==> config.mk <==
export PLATFORM = asap7
export DESIGN_NAME = fp32_sq_issue
export DESIGN_NICKNAME = d
export VERILOG_FILES = /design/src/rtl/fp32_sq_issue.sv
export SDC_FILE = /design/constraint.sdc
export NUM_CORES = 1
export LEC_CHECK = 0
export BUFFER_PORTS_ARGS = -buffer_cell BUFx2_ASAP7_75t_R
export CORE_MARGIN = 1.5
export CORE_UTILIZATION = 55
export CORNER = TC
export DETAILED_ROUTE_END_ITERATION = 10
export PLACE_DENSITY = 0.79
export SLEW_MARGIN = 20
export SYNTH_ARGS = -nofsm -noshare
export SYNTH_HDL_FRONTEND = slang
export SYNTH_SLANG_ARGS = --single-unit
export TNS_END_PERCENT = 50
==> constraint.sdc <==
# times in ps, capacitances in fF
create_clock -name clk -period 262 [get_ports clk]
set_clock_uncertainty 5 [all_clocks]
set_input_delay 13.1 -clock clk [delete_from_list [all_inputs] [get_ports clk]]
set_output_delay 13.1 -clock clk [all_outputs]
set_load 5 [all_outputs]
==> src/rtl/fp32_sq_issue.sv <==
// fp32_sq_issue
// Operand issuer ahead of the fp32 multiplier in the r^2 path. Buffers
// displacement vectors {dx, dy, dz, tag} in a circular FIFO and issues each
// vector as three squaring pairs (dx*dx, dy*dy, dz*dz). Each pair goes out on a
// valid/ready handshake, together with the component index and the tag.
//
// Optional feature macro: FP32_SQ_DAZ_EN. When it is defined, any issued operand
// whose exponent field is zero is flushed to a signed zero. The flush is applied
// at the output mux, so the stored data is left unchanged.
//
// Ports:
//   clk, rst                 rising-edge clock, asynchronous active-high reset
//   in_valid / in_ready      upstream vector handshake
//   in_dx, in_dy, in_dz      fp32 displacement components
//   in_tag                   pair identifier (TAG_W bits), passed through
//   out_valid / out_ready    downstream operand-pair handshake
//   out_a, out_b             multiplier operands (always equal)
//   out_comp                 component index 0 = x, 1 = y, 2 = z
//   out_last                 high on the z component
//   out_tag                  tag of the head vector
//   level                    number of vectors currently stored
module fp32_sq_issue #(
    parameter int DEPTH = 4,
    parameter int TAG_W = 8
) (
    input  logic                       clk,
    input  logic                       rst,
    input  logic                       in_valid,
    output logic                       in_ready,
    input  logic [31:0]                in_dx,
    input  logic [31:0]                in_dy,
    input  logic [31:0]                in_dz,
    input  logic [TAG_W-1:0]           in_tag,
    output logic                       out_valid,
    input  logic                       out_ready,
    output logic [31:0]                out_a,
    output logic [31:0]                out_b,
    output logic [1:0]                 out_comp,
    output logic                       out_last,
    output logic [TAG_W-1:0]           out_tag,
    output logic [$clog2(DEPTH+1)-1:0] level
);

    localparam int PTR_W = $clog2(DEPTH);
    localparam int LVL_W = $clog2(DEPTH+1);

    typedef enum logic [1:0] {
        COMP_X   = 2'd0,
        COMP_Y   = 2'd1,
        COMP_Z   = 2'd2,
        COMP_BAD = 2'd3
    } comp_e;

    logic [31:0]      mem_dx  [DEPTH];
    logic [31:0]      mem_dy  [DEPTH];
    logic [31:0]      mem_dz  [DEPTH];
    logic [TAG_W-1:0] mem_tag [DEPTH];

    logic [PTR_W-1:0] wr_ptr_q, wr_ptr_d;
    logic [PTR_W-1:0] rd_ptr_q, rd_ptr_d;
    logic [LVL_W-1:0] level_q, level_d;
    comp_e            comp_q, comp_d;

    logic        push, hs, pop;
    logic [31:0] sel_op;

    // The full flag depends only on the registered level, so a pop cannot open
    // a slot for a push in the same cycle.
    assign in_ready  = (level_q != LVL_W'(DEPTH));
    assign out_valid = (level_q != '0);
    assign push      = in_valid && in_ready;
    assign hs        = out_valid && out_ready;
    assign pop       = hs && (comp_q == COMP_Z);

    always_comb begin
        wr_ptr_d = wr_ptr_q;
        rd_ptr_d = rd_ptr_q;
        level_d  = level_q;
        if (push) wr_ptr_d = wr_ptr_q + PTR_W'(1);
        if (pop)  rd_ptr_d = rd_ptr_q + PTR_W'(1);
        case ({push, pop})
            2'b10:   level_d = level_q + LVL_W'(1);
            2'b01:   level_d = level_q - LVL_W'(1);
            default: level_d = level_q;
        endcase
    end

    // Component sequencer. It moves forward only on a handshake. The unused
    // encoding falls back to X.
    always_comb begin
        comp_d = comp_q;
        case (comp_q)
            COMP_X:  if (hs) comp_d = COMP_Y;
            COMP_Y:  if (hs) comp_d = COMP_Z;
            COMP_Z:  if (hs) comp_d = COMP_X;
            default: comp_d = COMP_X;
        endcase
    end

    always_ff @(posedge clk or posedge rst) begin
        if (rst) begin
            wr_ptr_q <= '0;
            rd_ptr_q <= '0;
            level_q  <= '0;
            comp_q   <= COMP_X;
        end else begin
            wr_ptr_q <= wr_ptr_d;
            rd_ptr_q <= rd_ptr_d;
            level_q  <= level_d;
            comp_q   <= comp_d;
        end
    end

    // Storage has no reset. Entries are read only after they have been written.
    always_ff @(posedge clk) begin
        if (push) begin
            mem_dx[wr_ptr_q]  <= in_dx;
            mem_dy[wr_ptr_q]  <= in_dy;
            mem_dz[wr_ptr_q]  <= in_dz;
            mem_tag[wr_ptr_q] <= in_tag;
        end
    end

    always_comb begin
        case (comp_q)
            COMP_Y:  sel_op = mem_dy[rd_ptr_q];
            COMP_Z:  sel_op = mem_dz[rd_ptr_q];
            default: sel_op = mem_dx[rd_ptr_q];
        endcase
    end

`ifdef FP32_SQ_DAZ_EN
    always_comb begin
        out_a = sel_op;
        if (sel_op[30:23] == 8'h00) out_a = {sel_op[31], 31'b0};
    end
`else
    assign out_a = sel_op;
`endif

    assign out_b    = out_a;
    assign out_comp = comp_q;
    assign out_last = (comp_q == COMP_Z);
    assign out_tag  = mem_tag[rd_ptr_q];
    assign level    = level_q;

endmodule

==> results of run 1 <==
[cell usage after synthesis]
master,n
BUFx4f,1
INVx3,1
AND2x2,35
OR5x1,2
OA33x2,32
TIEHIx1,1
NAND2x1,174
OR2x2,42
AOI221x1,1
BUFx2,190
OA21x2,1
XNOR2x2,6
OA31x2,1
AND4x1,1
AO221x1,32
INVx2,1
BUFx6f,7
BUFx4,2
AO21x1,427
BUFx3,54
NAND2x2,1
NAND3x1,1
OA211x2,172
NOR2x1,1
AND3x1,104
XNOR2x1,1
AO32x1,1
DFFASRHQNx1,9
AOI21x1,312
AND2x4,3
DFFHQNx1,416
OAI21x1,41
INVx1,180
[cells by family after synthesis]
logic type      Yosys count  synth area share (%)
compound gates         1020                 36.85
xor+xnor                  7                0.3860
buf+inv                 436                 9.477
flops                   425                 42.33
other cells               1               0.01485
simple gates            364                 10.94
[routing by layer]
| layer | share of wire, % | track usage (%) | up-vias | wire length [um] |
|---|---|---|---|---|
| M6 | 0 | 0.06390 | 0 | 0 |
| M3 | 50 | 27.24 | 2536 | 4393 |
| M4 | 16 | 2.678 | 302 | 1434 |
| M2 | 31 | 30.80 | 13600 | 2739 |
| M5 | 3.3 | 2.241 | 2 | 293 |
| M7 | 0 | 0.1070 | - | 0 |
| M1 | - | - | 9082 | - |
[worst max-delay path by stage]
stage | endpoint | start | slack, ps
6_report | out_b[3] | rd_ptr_q[0] | -145
5_1_grt | out_a[4] | rd_ptr_q[0] | -152
4_1_cts | out_a[14] | rd_ptr_q[0] | -143
3_5_place_dp | out_b[3] | rd_ptr_q[0] | -38
3_3_place_gp | out_b[4] | rd_ptr_q[0] | -36
2_1_floorplan | level[0] | level[1] | -13
[worst min-delay path, stage by stage]
cell    delay, ps
BUFx2          15
BUFx2          17
BUFx2          17
BUFx2          17
BUFx2          20
AO21x1         20
[repair_timing]
item | 4_1_cts | 5_1_grt
endpoints found under the setup margin | 315 | 467
gates cloned | 1 | 69
pin swaps | 16 | 108
hold buffers | 430 | 0
gates resized for setup | 47 | 403
endpoints found under the hold margin | 433 | 0
setup buffers | 2 | 47
[per-stage QoR]
| step | TNS, ps | setup WS [ps] | std cells | hold slack [ps] |
|---|---|---|---|---|
| global route | -18752 | -152.1 | 3082 | 1.010 |
| CTS | -11208 | -142.7 | 2968 | 1.646 |
| finish | -16126 | -144.6 | 3082 | 3.009 |
| global placement | -2982 | -35.91 | 2494 | 30.29 |
| detailed placement | -3272 | -38.09 | 2494 | 32.15 |
| floorplan | -1472 | -12.88 | 2261 | 5.688 |
[sequential cells by signal, summed over array words and instances, names as in the netlist]
signal,count
out_comp,2
mem_dy,128
wr_ptr_q,2
mem_tag,32
mem_dx,128
level,3
rd_ptr_q,2
mem_dz,128
[area by class of cell]
class | instances | area (um2) | share of cell area [%]
clock buffers | 35 | 9.842 | 2.549
clock inverters | 6 | 1.021 | 0.2643
inverters | 182 | 8.194 | 2.122
multi-input cells | 1393 | 145.0 | 37.55
flip-flops and latches | 425 | 124.7 | 32.30
well taps | 170 | 4.957 | 1.284
tie cells | 9 | 0.3937 | 0.1019
repair buffers | 862 | 92.01 | 23.83
[placed cells by master, fill, tap and decap left out, types with 32 or more instances in the layout]
| cell type | n |
|---|---|
| AND2x4 | 35 |
| AND3x1 | 104 |
| AO21x1 | 427 |
| AO221x1 | 32 |
| AOI21x1 | 312 |
| BUFx12f | 82 |
| BUFx2 | 545 |
| BUFx3 | 87 |
| BUFx6f | 122 |
| DFFHQNx1 | 416 |
| INVx1 | 175 |
| NAND2x1 | 161 |
| OA211x2 | 172 |
| OA33x2 | 32 |
| OAI21x1 | 41 |
| OR2x2 | 42 |
[report_power, final]
| part | leakage (nW) | internal [mW] | switching, mW |
|---|---|---|---|
| Combinational | 244 | 4.50 | 4.46 |
| Sequential | 97.1 | 3.72 | 0.733 |
| Clock | 16.1 | 0.808 | 0.706 |
==> metrics.txt, run 1 <==
Via Count ~26000; syn_area_per_cell between 0.1 and 0.15 um2; synth-to-layout area growth 31.08%; maximum VDD drop between 15 and 20 mV; Die Span X about 26 um; Top Ports about 190; clock sinks between 400 and 500; DRT iter0 DRCs 633; clock buffer depth 3; port bufs around 190; Worst Setup End Kind output port; worst-path maximum fanout 9; Worst Tran Pin Value approximately 230 ps; final setup fails 490; critical path's largest stage delay about 70 ps; H-tree depth 1; WL/cell approximately 2.9 um; hold_sp in_dx[8]; WP data arrival about 400 ps; mapped cell area approximately 300 um2; Final Instance Area ~390 um2; hpwl dp ~4800 um; CTS tree built; Clock Latency Late Sink approximately 95 ps; Period Utilization, post-route 155.2%; buffers and inverters on the worst path 4; Reg2Reg Depth 8; placed cell areas 311.9 um2; die height roughly 26 um; FP Rows 85; Final Critical Period about 400 ps; antenna cells 0; Worst R2R End mem_dz[3][25]; share of layout cells above drive strength 1 41.90%; reg2reg start level[2]; vias in the first global route between 20000 and 25000; RSZ-0062 raised after global routing true; power density cells around 39000 nW/um2; Synth top area share 41.18%; Final Worst Setup Slack -144.6 ps; Syn Inst Count about 2300; Max Cap Viol 0; DRC errors left 0; Crit path top cell by count BUFx12f; overall routing resource usage about an eighth; core area approximately 530 um2; delay-heaviest family, CP buffers and inverters; clk slew on worst S/H paths slightly above 20 ps; synth unique cells 33; nets@finish between 3000 and 4000; CP Depth 8; max frequency 2459 MHz; CP required roughly 240 ps; fin util between 70% and 80%; relative slew slack between 20% and 30%; Seq cells post-synth about 430; CTS buffer count 23; Via density slightly above 8; area leader, netlist DFFHQNx1; crit path cell chain BUFx6f > BUFx12f > BUFx12f > NAND2x1 > OA211x2 > OA33x2 > AND2x4 > BUFx3; DRT Pass-1 Iters 4; HP Class input pin to flop; final hold vios 0; total gr overflow 0; Final Slew Violations 0; Starting Density a little under three fifths; first-pass GRT wire length approximately 12000 um; CP max-delay cell DFFASRHQNx1; leading post-synthesis cells by cell area DFFHQNx1 41%, AO21x1 13%, AOI21x1 12%, OA211x2 6.8%, NAND2x1 5.2%; Yosys warning total 1; worst hold path depth 6; Die ar. 683.5 um2; CP startpoint kind flop; WL final between 8000 and 9000 um; Final GP Congestion roughly 0.57; reg2reg setup slack -32 ps; Setup CP Type flop to output port; Final ANT Viol Nets 0; status complete, but fails checks; fill cell count roughly 2000; static leakage 357.4 nW; failing checks negative setup slack; largest net degree at the start of global routing 91; Worst Hold End mem_dx[1][8]; root buf cell BUFx8; post-synthesis sequential area ratio approximately 42%; overall power roughly 15 mW
No activity file was read; power rests on OpenSTA's default activity.
==> run 2, diff against run 1 <==
Settings changed: MAX_ROUTING_LAYER from default to M5.
==> run 2 against run 1 <==
Compared with the run above: the flow still finishes with violations (negative setup slack); wire length increased by 4.9%; hold slack got worse by 2.4 ps; die area unchanged; power increased by 2.2%; critical path type unchanged; largest cell class unchanged.
==> metrics.txt, run 2 (synthesis results as in run 1) <==
Final Slew Violations 0 (unchanged); Max Cap Viol 0 (unchanged); Period Utilization, post-route 154.0% (-1.2 points); Top Ports 188 (unchanged); Final ANT Viol Nets 0 (unchanged); relative slew slack 41.01% (+14 points); Worst Tran Pin Value 188.8 ps (-45.54 ps); WP data arrival 385 ps (-3 ps); overall power 15.25 mW (+2.2%); worst hold path depth 6 (unchanged); antenna cells 0 (unchanged); HP Class input pin to flop; hold_ws 0.6275 ps (-2.382 ps); most frequent cells in the layout 548 x BUFx2, 427 x AO21x1, 416 x DFFHQNx1; Setup CP Type flop to output port; Die ar. 683.5 um2 (unchanged); first-pass GRT wire length 12480 um (+7.0%); CTS buffer count 23 (unchanged); power density cells 38830 nW/um2 (+0.41%); synth-to-layout area growth 33.35%; vias in the first global route 22770 (+3.0%); nets@finish 3028 (+0.80%); total gr overflow 0 (unchanged); DRT iter0 DRCs 841 (+33%); clk slew on worst S/H paths 20 ps (about the same); WL/cell 2.991 um (+4.0%); Final Worst Setup Slack -141.6 ps (+3.053 ps); CP startpoint kind flop; Reg2Reg Depth 6 (-2); Worst Setup End Kind output port; failing checks negative setup slack; static leakage 374.1 nW (+4.7%); WL final 9291 um (+4.9%); Die Span X 26.14 um (unchanged); port bufs 187 (unchanged); share of layout cells above drive strength 1 42.27% (+0.37 points); overall routing resource usage 18.43% (+5.4 points); core area 530.4 um2 (unchanged); Final GP Congestion 0.6164 (+7.9%); clock buffer depth 3 (unchanged); hpwl dp 4688 um (-1.3%); max frequency 2478 MHz (+0.76%); Largest regs mem_dx x128, mem_dy x128, mem_dz x128; Clock Latency Late Sink 99 ps (+3 ps); CTS tree built; final hold vios 0 (unchanged); final setup fails 494 (+0.82%); maximum VDD drop 14.15 mV (-27%); Final Critical Period 403.6 ps (-3.053 ps); DRT Pass-1 Iters 4 (unchanged); clock sinks 425 (unchanged); Starting Density 55.54% (unchanged); largest net degree at the start of global routing 84 (-7.7%); FP Rows 85 (unchanged); root buf cell BUFx8; die height 26.14 um (unchanged); worst-path maximum fanout 11 (+2); Via Count 26190 (+2.6%); H-tree depth 1 (unchanged); most common cell after layout, fill and taps aside BUFx2; RSZ-0062 raised after global routing true; Via density 8.432 (+1.8%); status complete, but fails checks; fill cell count 1939 (-4.3%); DRC errors left 0 (unchanged); setup TNS -17196 ps (-1070 ps); fin util 74.07% (+1.3 points); CP required 244 ps (about the same)
## run 2: critical path, cell delays in order (launching register included)
cell         delay, ps
DFFASRHQNx1         63
BUFx6f              28
BUFx12f             24
BUFx12f             21
BUFx12f             21
OA211x2             32
AO221x1             41
AND2x4              28
BUFx6f              20
## run 2: path summary, 6_finish.rpt
kind	slack (ps)	startpoint	to
hold reg to reg	59	mem_dz[3][18]	mem_dz[3][18]
min in group asynchronous	17	rst	out_comp[0]
setup reg to reg	-35	level[0]	mem_dy[2][27]
setup / recovery	-142	rd_ptr_q[0]	out_b[27]
hold / removal	0.6	in_dx[3]	mem_dx[2][3]
max in group asynchronous	208	rst	level[1]
## run 2: layout make-up
type,instances,area [um2],share of cell area [%]
inverters,182,8.121,2.067
well taps,170,4.957,1.262
repair buffers,885,99.28,25.27
tie cells,9,0.3937,0.1002
clock buffers,37,9.812,2.498
flip-flops and latches,425,124.7,31.75
clock inverters,4,0.4082,0.1039
multi-input cells,1394,145.2,36.95
## run 2: through the flow
step           instances  worst slack [ps]  instance area [um2]
4_1_cts             3036            -132.3                374.7
3_3_place_gp        2486            -33.27                311.6
2_1_floorplan       2261            -12.88                303.1
6_report            3106            -141.6                392.9
5_1_grt             3106            -148.1                392.9
3_5_place_dp        2486            -33.64                311.6
## run 2: timing repair
| action | 4_1_cts | 5_1_grt |
|---|---|---|
| hold buffers | 434 | 2 |
| setup endpoints to repair | 309 | 498 |
| setup buffers | 33 | 31 |
| pin swaps | 33 | 62 |
| gates cloned | 42 | 41 |
| resized for setup | 335 | 174 |
| hold endpoints to repair | 433 | 4 |
## run 2: metal layers
layer  global-route usage [%]  routed length [um]  vias up
M4                      3.478                1412      345
M1                          -                   -     9131
M7                          -                   0        -
M6                          -                   0        0
M3                      30.55                4696     2696
M5                      2.471                 342        0
M2                      31.95                2839    14020
## run 2: where the power goes
group          internal [mW]  total, mW  switching [mW]
clock                  0.794       1.50           0.703
sequential              3.72       4.46           0.739
combinational           4.74       9.30            4.56
total                   9.26       15.3            6.00
==> run 3, diff against run 2 <==
Settings changed: SETUP_SLACK_MARGIN from default to 30.0.
==> run 3 against run 2 <==
Compared with the run above: the run still ends with negative setup slack unresolved; fmax decreased by 1.0%; die area unchanged; register-to-register slack about the same; via count increased by 3.6%; power increased by 2.2%; wire length increased by 7.1%; combinational power increased by 2.5%; cell count increased by 1.4%; worst setup slack got worse by 4.2 ps; global-route usage about the same; critical path type unchanged; largest power group unchanged.
==> metrics.txt, run 3 (synthesis results as in run 1) <==
most frequent cells in the layout 556 x BUFx2, 427 x AO21x1, 416 x DFFHQNx1; Starting Density 55.54% (unchanged); port bufs 187 (unchanged); WP data arrival 390 ps (+4 ps); wire length on M3 4965 um (+5.7%); core area 530.4 um2 (unchanged); Worst Tran Pin Value 179.0 ps (-9.793 ps); die height 26.14 um (unchanged); overall routing resource usage 18.40% (-0.037 points); DRT Pass-1 Iters 5 (+1); Largest regs mem_dx x128, mem_dy x128, mem_dz x128; final hold vios 0 (unchanged); Inst Count DP 2499 (+0.52%); fill cell count 1837 (-5.3%); reg2reg setup slack -36 ps (about the same); clk slew on worst S/H paths 23 ps (+2 ps); Final GP Congestion 0.6260 (+1.6%); hold_ws 1.310 ps (+0.6828 ps); RSZ-0062 raised after global routing true; Max Cap Viol 0 (unchanged); vias in the first global route 22720 (-0.26%); CP required 244 ps (about the same); relative slew slack 44.07% (+3.1 points); total gr overflow 0 (unchanged); Final Critical Period 407.7 ps (+4.167 ps); root buf cell BUFx8; maximum VDD drop 13.44 mV (-5.0%); Final Instance Area 399.0 um2 (+1.6%); DRC errors left 0 (unchanged); max frequency 2453 MHz (-1.0%); Clock Latency Late Sink 99 ps (about the same); static leakage 382.3 nW (+2.2%); CP max-delay cell DFFASRHQNx1; HP Class input pin to flop; largest net degree at the start of global routing 94 (+12%); fin util 75.22% (+1.2 points); Routed M4 length 1673 um (+18%); CTS buffer count 23 (unchanged); H-tree depth 1 (unchanged); Die ar. 683.5 um2 (unchanged); Top Ports 188 (unchanged); worst hold path depth 6 (unchanged); Period Utilization, post-route 155.6% (+1.6 points); clock sinks 425 (unchanged); power density cells 39100 nW/um2 (+0.68%); nets@finish 3070 (+1.4%); clock buffer depth 3 (unchanged); final std cells w/o fill 3149 (+1.4%); WL final 9950 um (+7.1%); crit path cell chain BUFx6f > BUFx12f > BUFx6f > NAND2x1 > OA211x2 > OA33x2 > AND2x4 > BUFx3; Setup CP Type flop to output port; placed cell areas 312.3 um2 (+0.24%); DRT M2 WL 2921 um (+2.9%); Final ANT Viol Nets 0 (unchanged); failing checks negative setup slack; share of layout cells above drive strength 1 43.14% (+0.87 points); Worst Setup End Kind output port; first-pass GRT wire length 12480 um (unchanged); Via density 8.617 (+2.2%); critical path's largest stage delay 65 ps (+2 ps); worst-path maximum fanout 7 (-4); Final Slew Violations 0 (unchanged); Die Span X 26.14 um (unchanged); overall power 15.60 mW (+2.2%); WL/cell 3.160 um (+5.6%); DP Worst Slack -40.45 ps (-6.810 ps); final setup fails 489 (-1.0%); most common cell after layout, fill and taps aside BUFx2; status complete, but fails checks; antenna cells 0 (unchanged); Via Count 27140 (+3.6%); DRT iter0 DRCs 873 (+3.8%); Crit path top cell by count BUFx6f; hpwl dp 4773 um (+1.8%); FP Rows 85 (unchanged); setup TNS -16454 ps (+742.7 ps); synth-to-layout area growth 35.43%; Final Worst Setup Slack -145.7 ps (-4.167 ps); Reg2Reg Depth 8 (+2); CP startpoint kind flop; CTS tree built
run 3: path summary, 6_finish.rpt:
path                          startpoint       endpoint
hold / removal                 in_dy[11]  mem_dy[0][11]
hold reg to reg            mem_dy[3][25]  mem_dy[3][25]
setup reg to reg             wr_ptr_q[0]  mem_dx[3][23]
min in group asynchronous            rst       level[2]
max in group asynchronous            rst       level[0]
setup / recovery             rd_ptr_q[0]       out_b[1]
run 3: per-layer routing:
metal / GRT usage [%] / part of all wire (%) / up-vias
M1: - / - / 9216
M2: 32.88 / 29 / 14320
M3: 29.85 / 50 / 3186
M4: 3.188 / 17 / 413
M5: 2.530 / 3.9 / 0
M6: - / 0 / 0
M7: - / 0 / -
run 3: where the power goes:
| group | internal, mW | total, mW | switching [mW] |
|---|---|---|---|
| combinational | 4.84 | 9.53 | 4.69 |
| sequential | 3.72 | 4.47 | 0.750 |
| clock | 0.877 | 1.60 | 0.719 |
run 3: what timing repair did:
action / 4_1_cts / 5_1_grt
resized for setup: 266 / 279
endpoints found under the hold margin: 432 / 2
hold buffers: 439 / 1
endpoints found under the setup margin: 502 / 505
setup buffers: 25 / 44
pin swaps: 21 / 143
cloned: 34 / 63
run 3: cell type report:
class	count	area (um2)	area share, %
Multi-Input combinational cell	1393	144.9	36.33
Timing Repair Buffer	928	104.3	26.14
Tap cell	170	4.957	1.243
Sequential cell	425	124.7	31.26
Clock inverter	5	0.8165	0.2046
Inverter	182	8.238	2.065
Tie cell	9	0.3937	0.09867
Clock buffer	37	10.61	2.660
run 3: worst max-delay path, delay by kind of cell, from the launching register on:
kind,cells,cell delay (ps)
buffers and inverters,4,99
AOI/OAI and AO/OA,2,83
DFF,1,65
and+or+nand+nor,2,34
